### config.mk
export PLATFORM = ihp-sg13g2
export DESIGN_NAME = inst_encoder
export DESIGN_NICKNAME = d
export VERILOG_FILES = /design/src/rtl/inst_encoder.sv
export SDC_FILE = /design/constraint.sdc
export NUM_CORES = 1
export LEC_CHECK = 0
export BUFFER_PORTS_ARGS = -buffer_cell sg13g2_buf_2
export CAP_MARGIN = 20
export CORE_AREA = 25 25 138 141
export CTS_CLUSTER_SIZE = 6
export DETAILED_ROUTE_END_ITERATION = 16
export DIE_AREA = 0 0 163 166
export GPL_ROUTABILITY_DRIVEN = 0
export PLACE_DENSITY_LB_ADDON = 0.3
export SETUP_SLACK_MARGIN = 0.3
export SLEW_MARGIN = 10
export SYNTH_ARGS = -nofsm -noshare
export SYNTH_HDL_FRONTEND = slang
export SYNTH_SLANG_ARGS = --single-unit
### constraint.sdc
create_clock -name clk -period 1.6 [get_ports clk]
set_clock_uncertainty 0.1 [all_clocks]
set_input_delay 0.24 -clock clk [delete_from_list [all_inputs] [get_ports clk]]
set_output_delay 0.24 -clock clk [all_outputs]
set_load 0.03 [all_outputs]
### src/rtl/inst_encoder.sv
// Streaming RV32I instruction encoder: packs decoded fields into 32-bit words
// and writes them sequentially into instruction memory during program load.
module inst_encoder #(
  parameter int unsigned RFW = 5,
  parameter int unsigned DW  = 32,
  parameter int unsigned IW  = 32,
  parameter int unsigned AW  = 10
) (
  input  logic           clk,
  input  logic           rst,
  input  logic           start,
  input  logic           finish,
  input  logic           in_valid,
  output logic           in_ready,
  input  logic [2:0]     fmt,
  input  logic [4:0]     opcode,
  input  logic [2:0]     funct3,
  input  logic [6:0]     funct7,
  input  logic [RFW-1:0] rd,
  input  logic [RFW-1:0] rs1,
  input  logic [RFW-1:0] rs2,
  input  logic [DW-1:0]  imm,
  output logic           mem_we,
  output logic [AW-1:0]  mem_addr,
  output logic [IW-1:0]  mem_wdata,
  output logic           busy,
  output logic           full,
  output logic           err,
  output logic [AW:0]    count
);

  typedef enum logic [1:0] {StIdle, StRun, StFull} state_e;

  localparam logic [AW-1:0] LastAddr  = '1;
  localparam logic [AW:0]   LastCount = {1'b0, LastAddr};

  state_e        state_q, state_d;
  logic [AW-1:0] addr_q, addr_d;
  logic [AW:0]   count_q, count_d;
  logic          err_q, err_d;
  logic          we_q, we_d;
  logic [IW-1:0] wdata_q, wdata_d;

  logic [4:0]        rd_f, rs1_f, rs2_f;
  logic signed [31:0] imm_x;
  logic [31:0]       enc;
  logic              legal;
  logic              accept, wr_ok, at_last;
  logic [AW:0]       count_base;

  assign rd_f  = 5'(rd);
  assign rs1_f = 5'(rs1);
  assign rs2_f = 5'(rs2);
  // Sign-extend the immediate so range checks work on its numeric value.
  assign imm_x = 32'(signed'(imm));

  // Format-specific bit scattering and immediate range checks.
  always_comb begin
    enc   = '0;
    legal = 1'b0;
    case (fmt)
      3'd0: begin
        enc   = {funct7, rs2_f, rs1_f, funct3, rd_f, opcode, 2'b11};
        legal = 1'b1;
      end
      3'd1: begin
        enc   = {imm_x[11:0], rs1_f, funct3, rd_f, opcode, 2'b11};
        legal = (imm_x >= -32'sd2048) && (imm_x <= 32'sd2047);
      end
      3'd2: begin
        enc   = {imm_x[11:5], rs2_f, rs1_f, funct3, imm_x[4:0], opcode, 2'b11};
        legal = (imm_x >= -32'sd2048) && (imm_x <= 32'sd2047);
      end
      3'd3: begin
        enc   = {imm_x[12], imm_x[10:5], rs2_f, rs1_f, funct3, imm_x[4:1], imm_x[11],
                 opcode, 2'b11};
        legal = (imm_x >= -32'sd4096) && (imm_x <= 32'sd4094) && !imm_x[0];
      end
      3'd4: begin
        enc   = {imm_x[31:12], rd_f, opcode, 2'b11};
        legal = (imm_x[11:0] == 12'h000);
      end
      3'd5: begin
        enc   = {imm_x[20], imm_x[10:1], imm_x[11], imm_x[19:12], rd_f, opcode, 2'b11};
        legal = (imm_x >= -32'sd1048576) && (imm_x <= 32'sd1048574) && !imm_x[0];
      end
      default: begin
        enc   = '0;
        legal = 1'b0;
      end
    endcase
  end

  assign in_ready = (state_q == StRun);
  assign accept   = in_valid && in_ready;
  assign wr_ok    = accept && legal;
  // A restart in RUN with a bundle present counts that bundle into the new session.
  assign count_base = start ? '0 : count_q;
  // The bundle taking the last free slot closes the door before its write lands.
  assign at_last    = wr_ok && (count_base == LastCount);

  // Next-state logic for the session FSM and datapath registers.
  always_comb begin
    state_d = state_q;
    addr_d  = addr_q;
    count_d = count_q;
    err_d   = err_q;
    we_d    = wr_ok;
    wdata_d = wdata_q;

    unique case (state_q)
      StIdle: if (start) state_d = StRun;
      StRun: begin
        if (start)       state_d = at_last ? StFull : StRun;
        else if (finish) state_d = StIdle;
        else if (at_last) state_d = StFull;
      end
      StFull: begin
        if (start)       state_d = StRun;
        else if (finish) state_d = StIdle;
      end
      default: state_d = StIdle;
    endcase

    // Address advances after each write lands and saturates at the top.
    if (start) begin
      addr_d  = '0;
      count_d = '0;
      err_d   = 1'b0;
    end else if (we_q && (addr_q != LastAddr)) begin
      addr_d = addr_q + 1'b1;
    end

    if (wr_ok) begin
      count_d = count_base + 1'b1;
      wdata_d = IW'(enc);
    end
    if (accept && !legal) err_d = 1'b1;
  end

  // State and datapath registers with asynchronous reset.
  always_ff @(posedge clk or posedge rst) begin
    if (rst) begin
      state_q <= StIdle;
      addr_q  <= '0;
      count_q <= '0;
      err_q   <= 1'b0;
      we_q    <= 1'b0;
      wdata_q <= '0;
    end else begin
      state_q <= state_d;
      addr_q  <= addr_d;
      count_q <= count_d;
      err_q   <= err_d;
      we_q    <= we_d;
      wdata_q <= wdata_d;
    end
  end

  assign mem_we    = we_q;
  assign mem_addr  = addr_q;
  assign mem_wdata = wdata_q;
  assign busy      = (state_q != StIdle) || we_q;
  assign full      = (state_q == StFull);
  assign err       = err_q;
  assign count     = count_q;

endmodule
==> Word-level counts from Yosys, hierarchy flattened <==
Cells that the tools add are included.
{ "totals": {"word_cells": 63, "out_inout_bits": 58, "input_bits": 70, "ff_bits": 57} }
{ "op_classes": {"n_reduce_logical": 21, "n_eq_ne": 12, "addsub": 2, "magnitude_cmp": 6, "n_mux": 16} }
{ "op_table": {"columns": ["operator", "count"], "rows": [
  ["$pmux 32 s6", 1],
  ["$ge 32x12->1 const B", 1],
  ["$ge 32x13->1 const B", 1],
  ["$ge 32x21->1 const B", 1],
  ["$le 32x12->1 const B", 1],
  ["$le 32x13->1 const B", 1],
  ["$le 32x21->1 const B", 1],
  ["$mux 11", 2],
  ["$mux 10", 2],
  ["$mux 2", 7],
  ["$logic_not 12->1", 1],
  ["$add 11x1->11 const B", 1],
  ["$eq 11x10->1 const B", 1],
  ["$add 10x1->10 const B", 1],
  ["$logic_and 1x1->1", 10],
  ["$ne 10x10->1 const B", 1],
  ["$eq 3x2->1 const B", 2],
  ["$eq 3x3->1 const B", 2],
  ["$pmux 2 s3", 1],
  ["$reduce_bool 2->1", 3],
  ["$pmux 1 s5", 1],
  ["$ne 4x3->1 const B", 1],
  ["$eq 3x1->1 const B", 1],
  ["$logic_not 3->1", 1],
  ["10 further kinds", 12]
]} }

==> Logic depth before layout (Yosys ltp) <==
Gate-level depths: netlist of the first run.
{ "logic_depth": {"depth_word": 10, "depth_mapped": 8, "ltp_nobuf": 6} }

==> Least setup slack after synthesis of the first run <==
No wires, ideal clock.
{ "synth_timing": {"kind": "input port to flip-flop", "from": "input imm[8]", "to": "register wdata_q[10] (netlist: mem_wdata[10])", "slack_ns": 0.150, "t_arrival_ns": 1.228, "t_required_ns": 1.378, "setup_time_ns": 0.122, "stages": 7, "cell_sequence": "nor4_2 nand3_1 a221oi_1 a221oi_1 nor2_2 buf_8 mux2_1"} }
{ "synth_via": {"elab_chain_len": 5, "elab_cells_between_ends": 14, "classes_between": "order compare: 6; mux: 1; reduce/logical: 7"} }
{ "synth_rtl": {"columns": ["element", "line_no", "text"], "rows": [
  ["start: declaration", "22", "input logic [DW-1:0] imm,"],
  ["$ge 32x13->1, or another cell as far along", "77", "legal = (imm_x >= -32'sd4096) && (imm_x <= 32'sd4094) && !imm_x[0];"],
  ["$logic_and 1x1->1 (on tied branches) (2 in series)", "77, 85", null],
  ["$pmux 1 s5 *", "61", "case (fmt)"],
  ["$logic_and 1x1->1 *", "96", "assign wr_ok = accept && legal;"],
  ["end signal: assignment", "156", "wdata_q <= wdata_d;"],
  ["end: declaration", "42", "logic [IW-1:0] wdata_q, wdata_d;"]
]} }
Mark *: on every way between the ends. The rest lies on a longest branch, timed or not.
A chain may end at the register's enable or synchronous reset.

==> Worst setup path after layout of the first run <==
{ "layout_timing": {"from": "input imm[5]", "to": "register wdata_q[12] (netlist: mem_wdata[12])"} }
The elaborated chain is that of the path after synthesis.

==> results of run 1 <==
Yosys cell counts:
cell type  number
a21oi_1        16
a221oi_1        3
a22oi_1        10
and2_1         11
and3_1          4
buf_1          12
buf_2           1
buf_4           1
buf_8           4
dfrbpq_1       56
inv_1           9
inv_2           1
mux2_1         43
nand2_1        22
nand2b_1       13
nand3_1        11
nand3b_1        1
nand4_1         7
nor2_1         22
nor2_2          2
nor2b_1        14
nor3_1          3
nor4_1          6
nor4_2          4
o21ai_1        28
or2_1           3
or3_1           9
xnor2_1         5
xor2_1          3
state kept, by name, indices dropped and copies added, names as in the netlist:
register / count
mem_we: 1
count: 11
mem_wdata: 31
err: 1
mem_addr: 10
state_q: 2
metal layers:
metal / track usage [%] / part of all wire (%)
Metal5: 0 / 0.083
Metal4: 0 / 1.8
Metal3: 12.22 / 48
Metal2: 16.00 / 50
timing repair:
action,CTS,global route
gates resized for setup,15,18
hold endpoints to repair,0,0
pin swaps,13,17
hold buffers,0,0
cloned,0,0
setup buffers,3,8
setup endpoints to repair,37,48
cell families after synthesis:
| logic type | after synthesis | share of synthesized area (%) |
|---|---|---|
| buf+inv | 28 | 4.585 |
| flops | 56 | 48.14 |
| xor+xnor | 8 | 2.038 |
| simple gates | 132 | 21.87 |
| mux | 43 | 13.69 |
| compound gates | 57 | 9.672 |
worst max-delay path, stage by stage:
cell and delay (ps):
buf_16 60, nor4_2 160, nand3_1 100, a221oi_1 180, a221oi_1 160, nor2_2 100
buf_2 110, buf_8 90, mux2_1 150
report_power, final:
group / total (mW) / switching [mW] / internal (mW)
combinational: 0.766 / 0.420 / 0.346
clock: 0.497 / 0.288 / 0.208
sequential: 2.22 / 0.0678 / 2.16
total: 3.49 / 0.776 / 2.71
layout make-up:
class | instances | area, um2
flip-flops and latches | 56 | 2747
clock buffers | 9 | 130.6
fillers | 671 | 5129
inverters | 10 | 58.06
repair buffers | 181 | 1927
multi-input cells | 240 | 2745
final timing paths:
kind	startpoint	to	slack, ps
worst max-delay path	imm[5]	mem_wdata[12]	270
worst min-delay path	start	count[6]	80
worst max register to register	state_q[1]	mem_wdata[12]	310
worst min register to register	state_q[1]	state_q[0]	220
max in group asynchronous	rst	mem_addr[5]	800
min in group asynchronous	rst	mem_wdata[3]	170
metrics by stage:
stage	hold WS (ps)	area, um2
after floorplan	197.4	5704
after global placement	208.0	7083
after detailed placement	209.1	7083
after CTS	72.35	7363
after global routing	60.27	7608
final	82.98	7608
==> flow_metrics.env, run 1 <==
export IMPL_outcome="complete, no violations"
export IMPL_fin_total_pwr_mw=3.487
export IMPL_yosysWarnings=1
export IMPL_final_max_slew_viol_count=0
export IMPL_required_ps=1620
export IMPL_syn_nets=394
export IMPL_numCtsBuffers=9
export IMPL_hold_violations=0
export IMPL_start_kind="input pin"
export IMPL_start_util_pct=44.74
export IMPL_ys_seq_elements=56
export IMPL_wl_metal3_um=6968
export IMPL_rr_worst_depth=8
export IMPL_layout_common_cells="buf_2 (122), dfrbpq_1 (54), mux2_1 (43)"
export IMPL_route_vias_total=2887
export IMPL_period_needed_ps=1332
export IMPL_dpl_cell_count=476
export IMPL_syn_to_final_growth_pct=33.49
export IMPL_drtIter0Drc=152
export IMPL_routed_wl_metal4_um=266
export IMPL_grt_pass1_wl_um=21310
export IMPL_grt_pass1_vias=3043
export IMPL_critPathMaxFanout=8
export IMPL_die_w_um=163
export IMPL_finalSetupViolations=0
export IMPL_cp_end_kind="flop"
export IMPL_tightest_slew_ps=232.5
export IMPL_ys_types=29
export IMPL_relSlewSlack_pct=90.73
export IMPL_fanout_violations=0
export IMPL_wl_per_cell_um=29.08
export IMPL_stdcell_count=496
export IMPL_insertion_delay_ps=230
export IMPL_clockBufferDepth=2
export IMPL_cts_clk_slew_worst_paths_ps=50
export IMPL_wl_metal2_um=7174
export IMPL_io_buffers=127
export IMPL_taps=0
export IMPL_min_path_cells=2
export IMPL_grtUsageTotal_pct=6.974
export IMPL_n_antenna_cell=0
export IMPL_cts_tree="built"
export IMPL_leakage_nw=374.5
export IMPL_critPathKind="in2reg"
export IMPL_cap_viol_max_count=0
export IMPL_synthTopCellsByArea="dfrbpq_1 (48%), mux2_1 (14%), o21ai_1 (4.5%), nand2_1 (2.8%), nor2_1 (2.8%)"
export IMPL_setup_slack_ps=267.8
export IMPL_io_pins=128
export IMPL_drtPass1Iterations=4
export IMPL_finalNetCount=568
export IMPL_dp_hpwl_um=11670
export IMPL_finalSetupTns_ps=0
export IMPL_dp_slack_ps=-22.15
export IMPL_synthCells=324
export IMPL_ir_worst_vdd_uv=6569
export IMPL_grt_max_degree=9
export IMPL_hold_class="in2reg"
export IMPL_die_h_um=166
export IMPL_final_antenna_net_count=0
export IMPL_fmax_mhz=750.7
export IMPL_fin_util_pct=59.73
export IMPL_synth_seq_area_share_pct=48.14
export IMPL_vias_per_cell=5.821
export IMPL_coreArea_um2=12740
export IMPL_grt_overflow_total=0
export IMPL_drc=0
export IMPL_synth_top_area_share_pct=48.14
export IMPL_syn_area_per_cell_um2=17.59
export IMPL_arrival_ps=1350
export IMPL_antenna_found_initial=0
export IMPL_cts_htree_levels=3
export IMPL_timing_final_crit_share_pct=83.26
export IMPL_row_count=30
export IMPL_drive_gt1_share_pct=34.48
export IMPL_synth_area_leader_cell="dfrbpq_1"
export IMPL_rsz0062_at_grt="yes"
export IMPL_mostFrequentLayoutCell="buf_2"
export IMPL_root_buffer="buf_4"
export IMPL_cts_sinks=56
export IMPL_syn_area_um2=5699
export IMPL_p_per_area_nw_per_um2=458.4
export IMPL_die_area_um2=27060
export IMPL_wl_um=14420
Note: power is estimated with default switching activity, not from simulation.
==> run 2: changes to the inputs <==
Settings changed: CORE_AREA 25 25 138 141 to 25 25 132 135, DIE_AREA 0 0 163 166 to 0 0 157 160.
Clock period 1.6 ns to 1.39 ns, I/O delays scaled along.
==> flow_metrics.env, run 2 (synthesis gave the netlist of run 1 again) <==
export IMPL_wl_per_cell_um=26.40
export IMPL_drc=0
export IMPL_cts_clk_slew_worst_paths_ps=50
export IMPL_drive_gt1_share_pct=34.70
export IMPL_n_antenna_cell=0
export IMPL_vias_per_cell=5.536
export IMPL_drtPass1Iterations=4
export IMPL_fin_util_pct=72.38
export IMPL_die_w_um=157
export IMPL_die_area_um2=25120
export IMPL_root_buffer="buf_4"
export IMPL_syn_to_final_growth_pct=43.23
export IMPL_wl_um=14840
export IMPL_cp_slowest_cell="nor4_2"
export IMPL_slowest_delay_ps=180
export IMPL_relSlewSlack_pct=90.76
export IMPL_worst_hold_slack_ps=56.85
export IMPL_ir_worst_vdd_uv=5890
export IMPL_cap_viol_max_count=0
export IMPL_coreArea_um2=11280
export IMPL_hold_class="in2reg"
export IMPL_leakage_nw=250.6
export IMPL_cp_cell_sequence="buf_16 > nor4_2 > nand3_1 > a221oi_1 > a221oi_1 > nor2_2 > buf_8 > buf_16 > mux2_1"
export IMPL_fin_total_pwr_mw=4.112
export IMPL_taps=0
export IMPL_arrival_ps=1390
export IMPL_numCtsBuffers=9
export IMPL_rsz0062_at_grt="yes"
export IMPL_mostFrequentLayoutCell="buf_2"
export IMPL_fanout_violations=0
export IMPL_finalSetupTns_ps=0
export IMPL_cp_end_kind="flop"
export IMPL_finalSetupViolations=0
export IMPL_dp_hpwl_um=11900
export IMPL_outcome="complete, no violations"
export IMPL_critPathMaxFanout=8
export IMPL_grtUsageTotal_pct=7.750
export IMPL_cts_sinks=56
export IMPL_required_ps=1410
export IMPL_final_antenna_net_count=0
export IMPL_setup_slack_ps=19.85
export IMPL_io_pins=128
export IMPL_crit_family="simple AND/OR/NAND/NOR gates"
export IMPL_route_vias_total=3111
export IMPL_row_count=28
export IMPL_grt_pass1_vias=3216
export IMPL_grt_pass1_wl_um=21670
export IMPL_cts_tree="built"
export IMPL_cp_num_buf_inv=3
export IMPL_hold_violations=0
export IMPL_io_buffers=127
export IMPL_p_per_area_nw_per_um2=503.7
export IMPL_largest_register_ffs=31
export IMPL_layout_common_cells="buf_2 (131), buf_1 (97), dfrbpq_1 (49)"
export IMPL_critPathKind="in2reg"
export IMPL_grt_max_degree=9
export IMPL_period_needed_ps=1370
export IMPL_start_util_pct=50.53
export IMPL_fmax_mhz=729.8
export IMPL_die_h_um=160
export IMPL_grt_overflow_total=0
export IMPL_final_max_slew_viol_count=0
export IMPL_start_kind="input pin"
export IMPL_finalNetCount=627
export IMPL_clockBufferDepth=2
export IMPL_antenna_found_initial=0
export IMPL_dp_slack_ps=-317.9
export IMPL_drtIter0Drc=144
export IMPL_tightest_slew_ps=231.6
export IMPL_timing_final_crit_share_pct=98.57
export IMPL_insertion_delay_ps=240
export IMPL_cts_htree_levels=3
==> run 2: cell type report <==
class	instances	area, um2
inverter	10	59.88
clock buffer	16	181.4
sequential	56	2756
fill	554	3115
multi-input combinational	240	2789
timing repair buffer	240	2377
==> run 2: metal layers <==
metal   track usage, %  share of wire, %  vias up  wire length, um
Metal1               -                 -     1665                -
Metal5               0             0.088        -               13
Metal3           13.68                49       63             7242
Metal4               0               1.9        3              281
Metal2           17.61                49     1380             7298
==> run 2: worst reg2reg max path: stages, from the launching register on <==
cell and delay (ps):
dfrbpq_2 210, nand3b_1 150, nor2_1 110, and3_2 200, nand4_1 210, o21ai_1 150
and2_1 110
==> run 2: stage by stage <==
stage / cell area (um2) / instances
detailed placement: 7337 / 516
global route: 8163 / 562
finish: 8163 / 562
floorplan: 5726 / 324
CTS: 7934 / 547
global placement: 7337 / 516
==> run 2: worst paths after layout <==
| path | startpoint | end | slack [ps] | cells past startpoint |
|---|---|---|---|---|
| max reg2reg | state_q[0] | state_q[1] | 30 | 6 |
| min in group asynchronous | rst | err | 150 | 2 |
| max in group asynchronous | rst | mem_wdata[14] | 670 | 4 |
| min reg2reg | mem_wdata[26] | mem_wdata[26] | 220 | 1 |
| max | imm[5] | mem_wdata[22] | 20 | 9 |
| min | start | count[1] | 60 | 2 |
==> run 2: timing repair <==
item                       in CTS  in global routing
setup buffers                  15                 15
pin swaps                      23                 15
setup endpoints to repair      55                 58
resized for setup              34                 21
hold buffers                    0                  0
==> run 2: power by group <==
group	switching (mW)	total [mW]	internal, mW
Sequential	0.0834	2.57	2.48
Clock	0.349	0.644	0.295
Combinational	0.489	0.901	0.412
==> run 3: changes to the inputs <==
Settings changed: CORE_AREA 25 25 132 135 to 25 25 101 179, DIE_AREA 0 0 157 160 to 0 0 126 204.
==> flow_metrics.env, run 3 (synthesis gave the netlist of run 1 again) <==
export IMPL_ir_worst_vdd_uv=10790
export IMPL_grt_pass1_wl_um=21410
export IMPL_grtUsageTotal_pct=7.631
export IMPL_rsz0062_at_grt="yes"
export IMPL_startpoint="imm[5]"
export IMPL_dpl_cell_count=519
export IMPL_cts_sinks=56
export IMPL_drtPass1Iterations=4
export IMPL_grt_overflow_total=0
export IMPL_insertion_delay_ps=170
export IMPL_cp_cell_sequence="buf_16 > nor4_2 > nand3_1 > a221oi_1 > a221oi_1 > nor2_2 > buf_8 > buf_8 > mux2_1"
export IMPL_finalNetCount=616
export IMPL_row_count=40
export IMPL_route_vias_total=3098
export IMPL_drc=0
export IMPL_drive_gt1_share_pct=34.85
export IMPL_cp_num_buf_inv=3
export IMPL_grt_pass1_vias=3180
export IMPL_hold_violations=0
export IMPL_slowest_delay_ps=180
export IMPL_io_buffers=127
export IMPL_cts_tree="built"
export IMPL_start_kind="input pin"
export IMPL_fanout_violations=0
export IMPL_start_util_pct=50.02
export IMPL_root_buffer="buf_8"
export IMPL_die_area_um2=25700
export IMPL_taps=0
export IMPL_cap_viol_max_count=0
export IMPL_finalSetupViolations=29
export IMPL_antenna_found_initial=0
export IMPL_numCtsBuffers=9
export IMPL_crit_family="simple AND/OR/NAND/NOR gates"
export IMPL_hold_buffers=0
export IMPL_routed_wl_metal4_um=739
export IMPL_dp_slack_ps=-254.1
export IMPL_cts_htree_levels=3
export IMPL_path_depth=9
export IMPL_relSlewSlack_pct=88.54
export IMPL_clockBufferDepth=2
export IMPL_vias_per_cell=5.623
export IMPL_min_path_cells=3
export IMPL_mostFrequentLayoutCell="buf_2"
export IMPL_cp_end_kind="flop"
export IMPL_wl_metal3_um=7280
export IMPL_stdcell_count=551
export IMPL_fmax_mhz=703.5
export IMPL_timing_final_crit_share_pct=102.3
export IMPL_outcome="finished with violations"
export IMPL_fin_area_um2=8248
export IMPL_violations="setup timing"
export IMPL_drtIter0Drc=182
export IMPL_dp_hpwl_um=11980
export IMPL_die_w_um=126
export IMPL_grt_max_degree=9
export IMPL_hold_class="in2reg"
export IMPL_die_h_um=204
export IMPL_rr_worst_depth=7
export IMPL_arrival_ps=1380
export IMPL_final_max_slew_viol_count=0
export IMPL_period_needed_ps=1421
export IMPL_cp_slowest_cell="a221oi_1"
export IMPL_cts_clk_slew_worst_paths_ps=30
export IMPL_critPathKind="in2reg"
export IMPL_coreArea_um2=11390
export IMPL_wl_metal2_um=7017
export IMPL_largest_register_ffs=31
export IMPL_fin_total_pwr_mw=4.394
export IMPL_fin_util_pct=72.39
export IMPL_wl_per_cell_um=27.29
export IMPL_layout_common_cells="buf_2 (124), buf_1 (88), dfrbpq_1 (50)"
export IMPL_wl_um=15040
export IMPL_final_antenna_net_count=0
export IMPL_io_pins=128
export IMPL_min_from="finish"
export IMPL_placed_area_um2=7426
export IMPL_fill_cells=507
export IMPL_required_ps=1340
export IMPL_finalSetupTns_ps=-476.8
export IMPL_worst_hold_slack_ps=119.7
export IMPL_syn_to_final_growth_pct=44.73
export IMPL_r2r_start="count[1]"
export IMPL_critPathMaxFanout=6
export IMPL_tightest_slew_ps=287.4
export IMPL_p_per_area_nw_per_um2=532.7
export IMPL_setup_slack_ps=-31.45
export IMPL_n_antenna_cell=0
export IMPL_leakage_nw=265.5
## run 3: report_power, final
part           total [mW]  switching (mW)  internal [mW]
clock               0.913           0.379          0.533
sequential           2.57          0.0784           2.49
combinational       0.910           0.487          0.423
total                4.39           0.944           3.45
## run 3: layout make-up
cell class              count  area, um2  area share, %
clock buffers              16      263.1          3.190
inverters                  10      58.06         0.7039
multi-input cells         240       2812          34.10
flip-flops and latches     56       2754          33.39
repair buffers            229       2361          28.62
## run 3: path summary, 6_finish.rpt
kind / to / slack [ps]
hold reg to reg: mem_wdata[27] / 220
max in group asynchronous: mem_wdata[10] / 620
hold / removal: state_q[1] / 120
setup reg to reg: count[7] / 90
min in group asynchronous: mem_addr[1] / 170
setup / recovery: mem_wdata[21] / -30
## run 3: what timing repair did
item	4_1_cts	5_1_grt
pin swaps	14	28
gates resized for setup	15	34
setup buffers	7	9
endpoints found under the setup margin	48	57
## run 3: routing by layer
metal / GRT usage (%) / vias to the layer above / part of all wire (%)
Metal5: 0 / - / 0
Metal4: 0 / 0 / 4.9
Metal3: 13.36 / 79 / 48
Metal2: 17.54 / 1377 / 47
Metal1: - / 1642 / -
## run 3: worst register-to-register path, stage delays in order, from the launching register on
cell and delay (ps):
dfrbpq_1 220, nand3_1 90, nor2_1 130, and3_1 170, buf_2 100, nand3_1 110, or3_1 180, a21oi_2 70
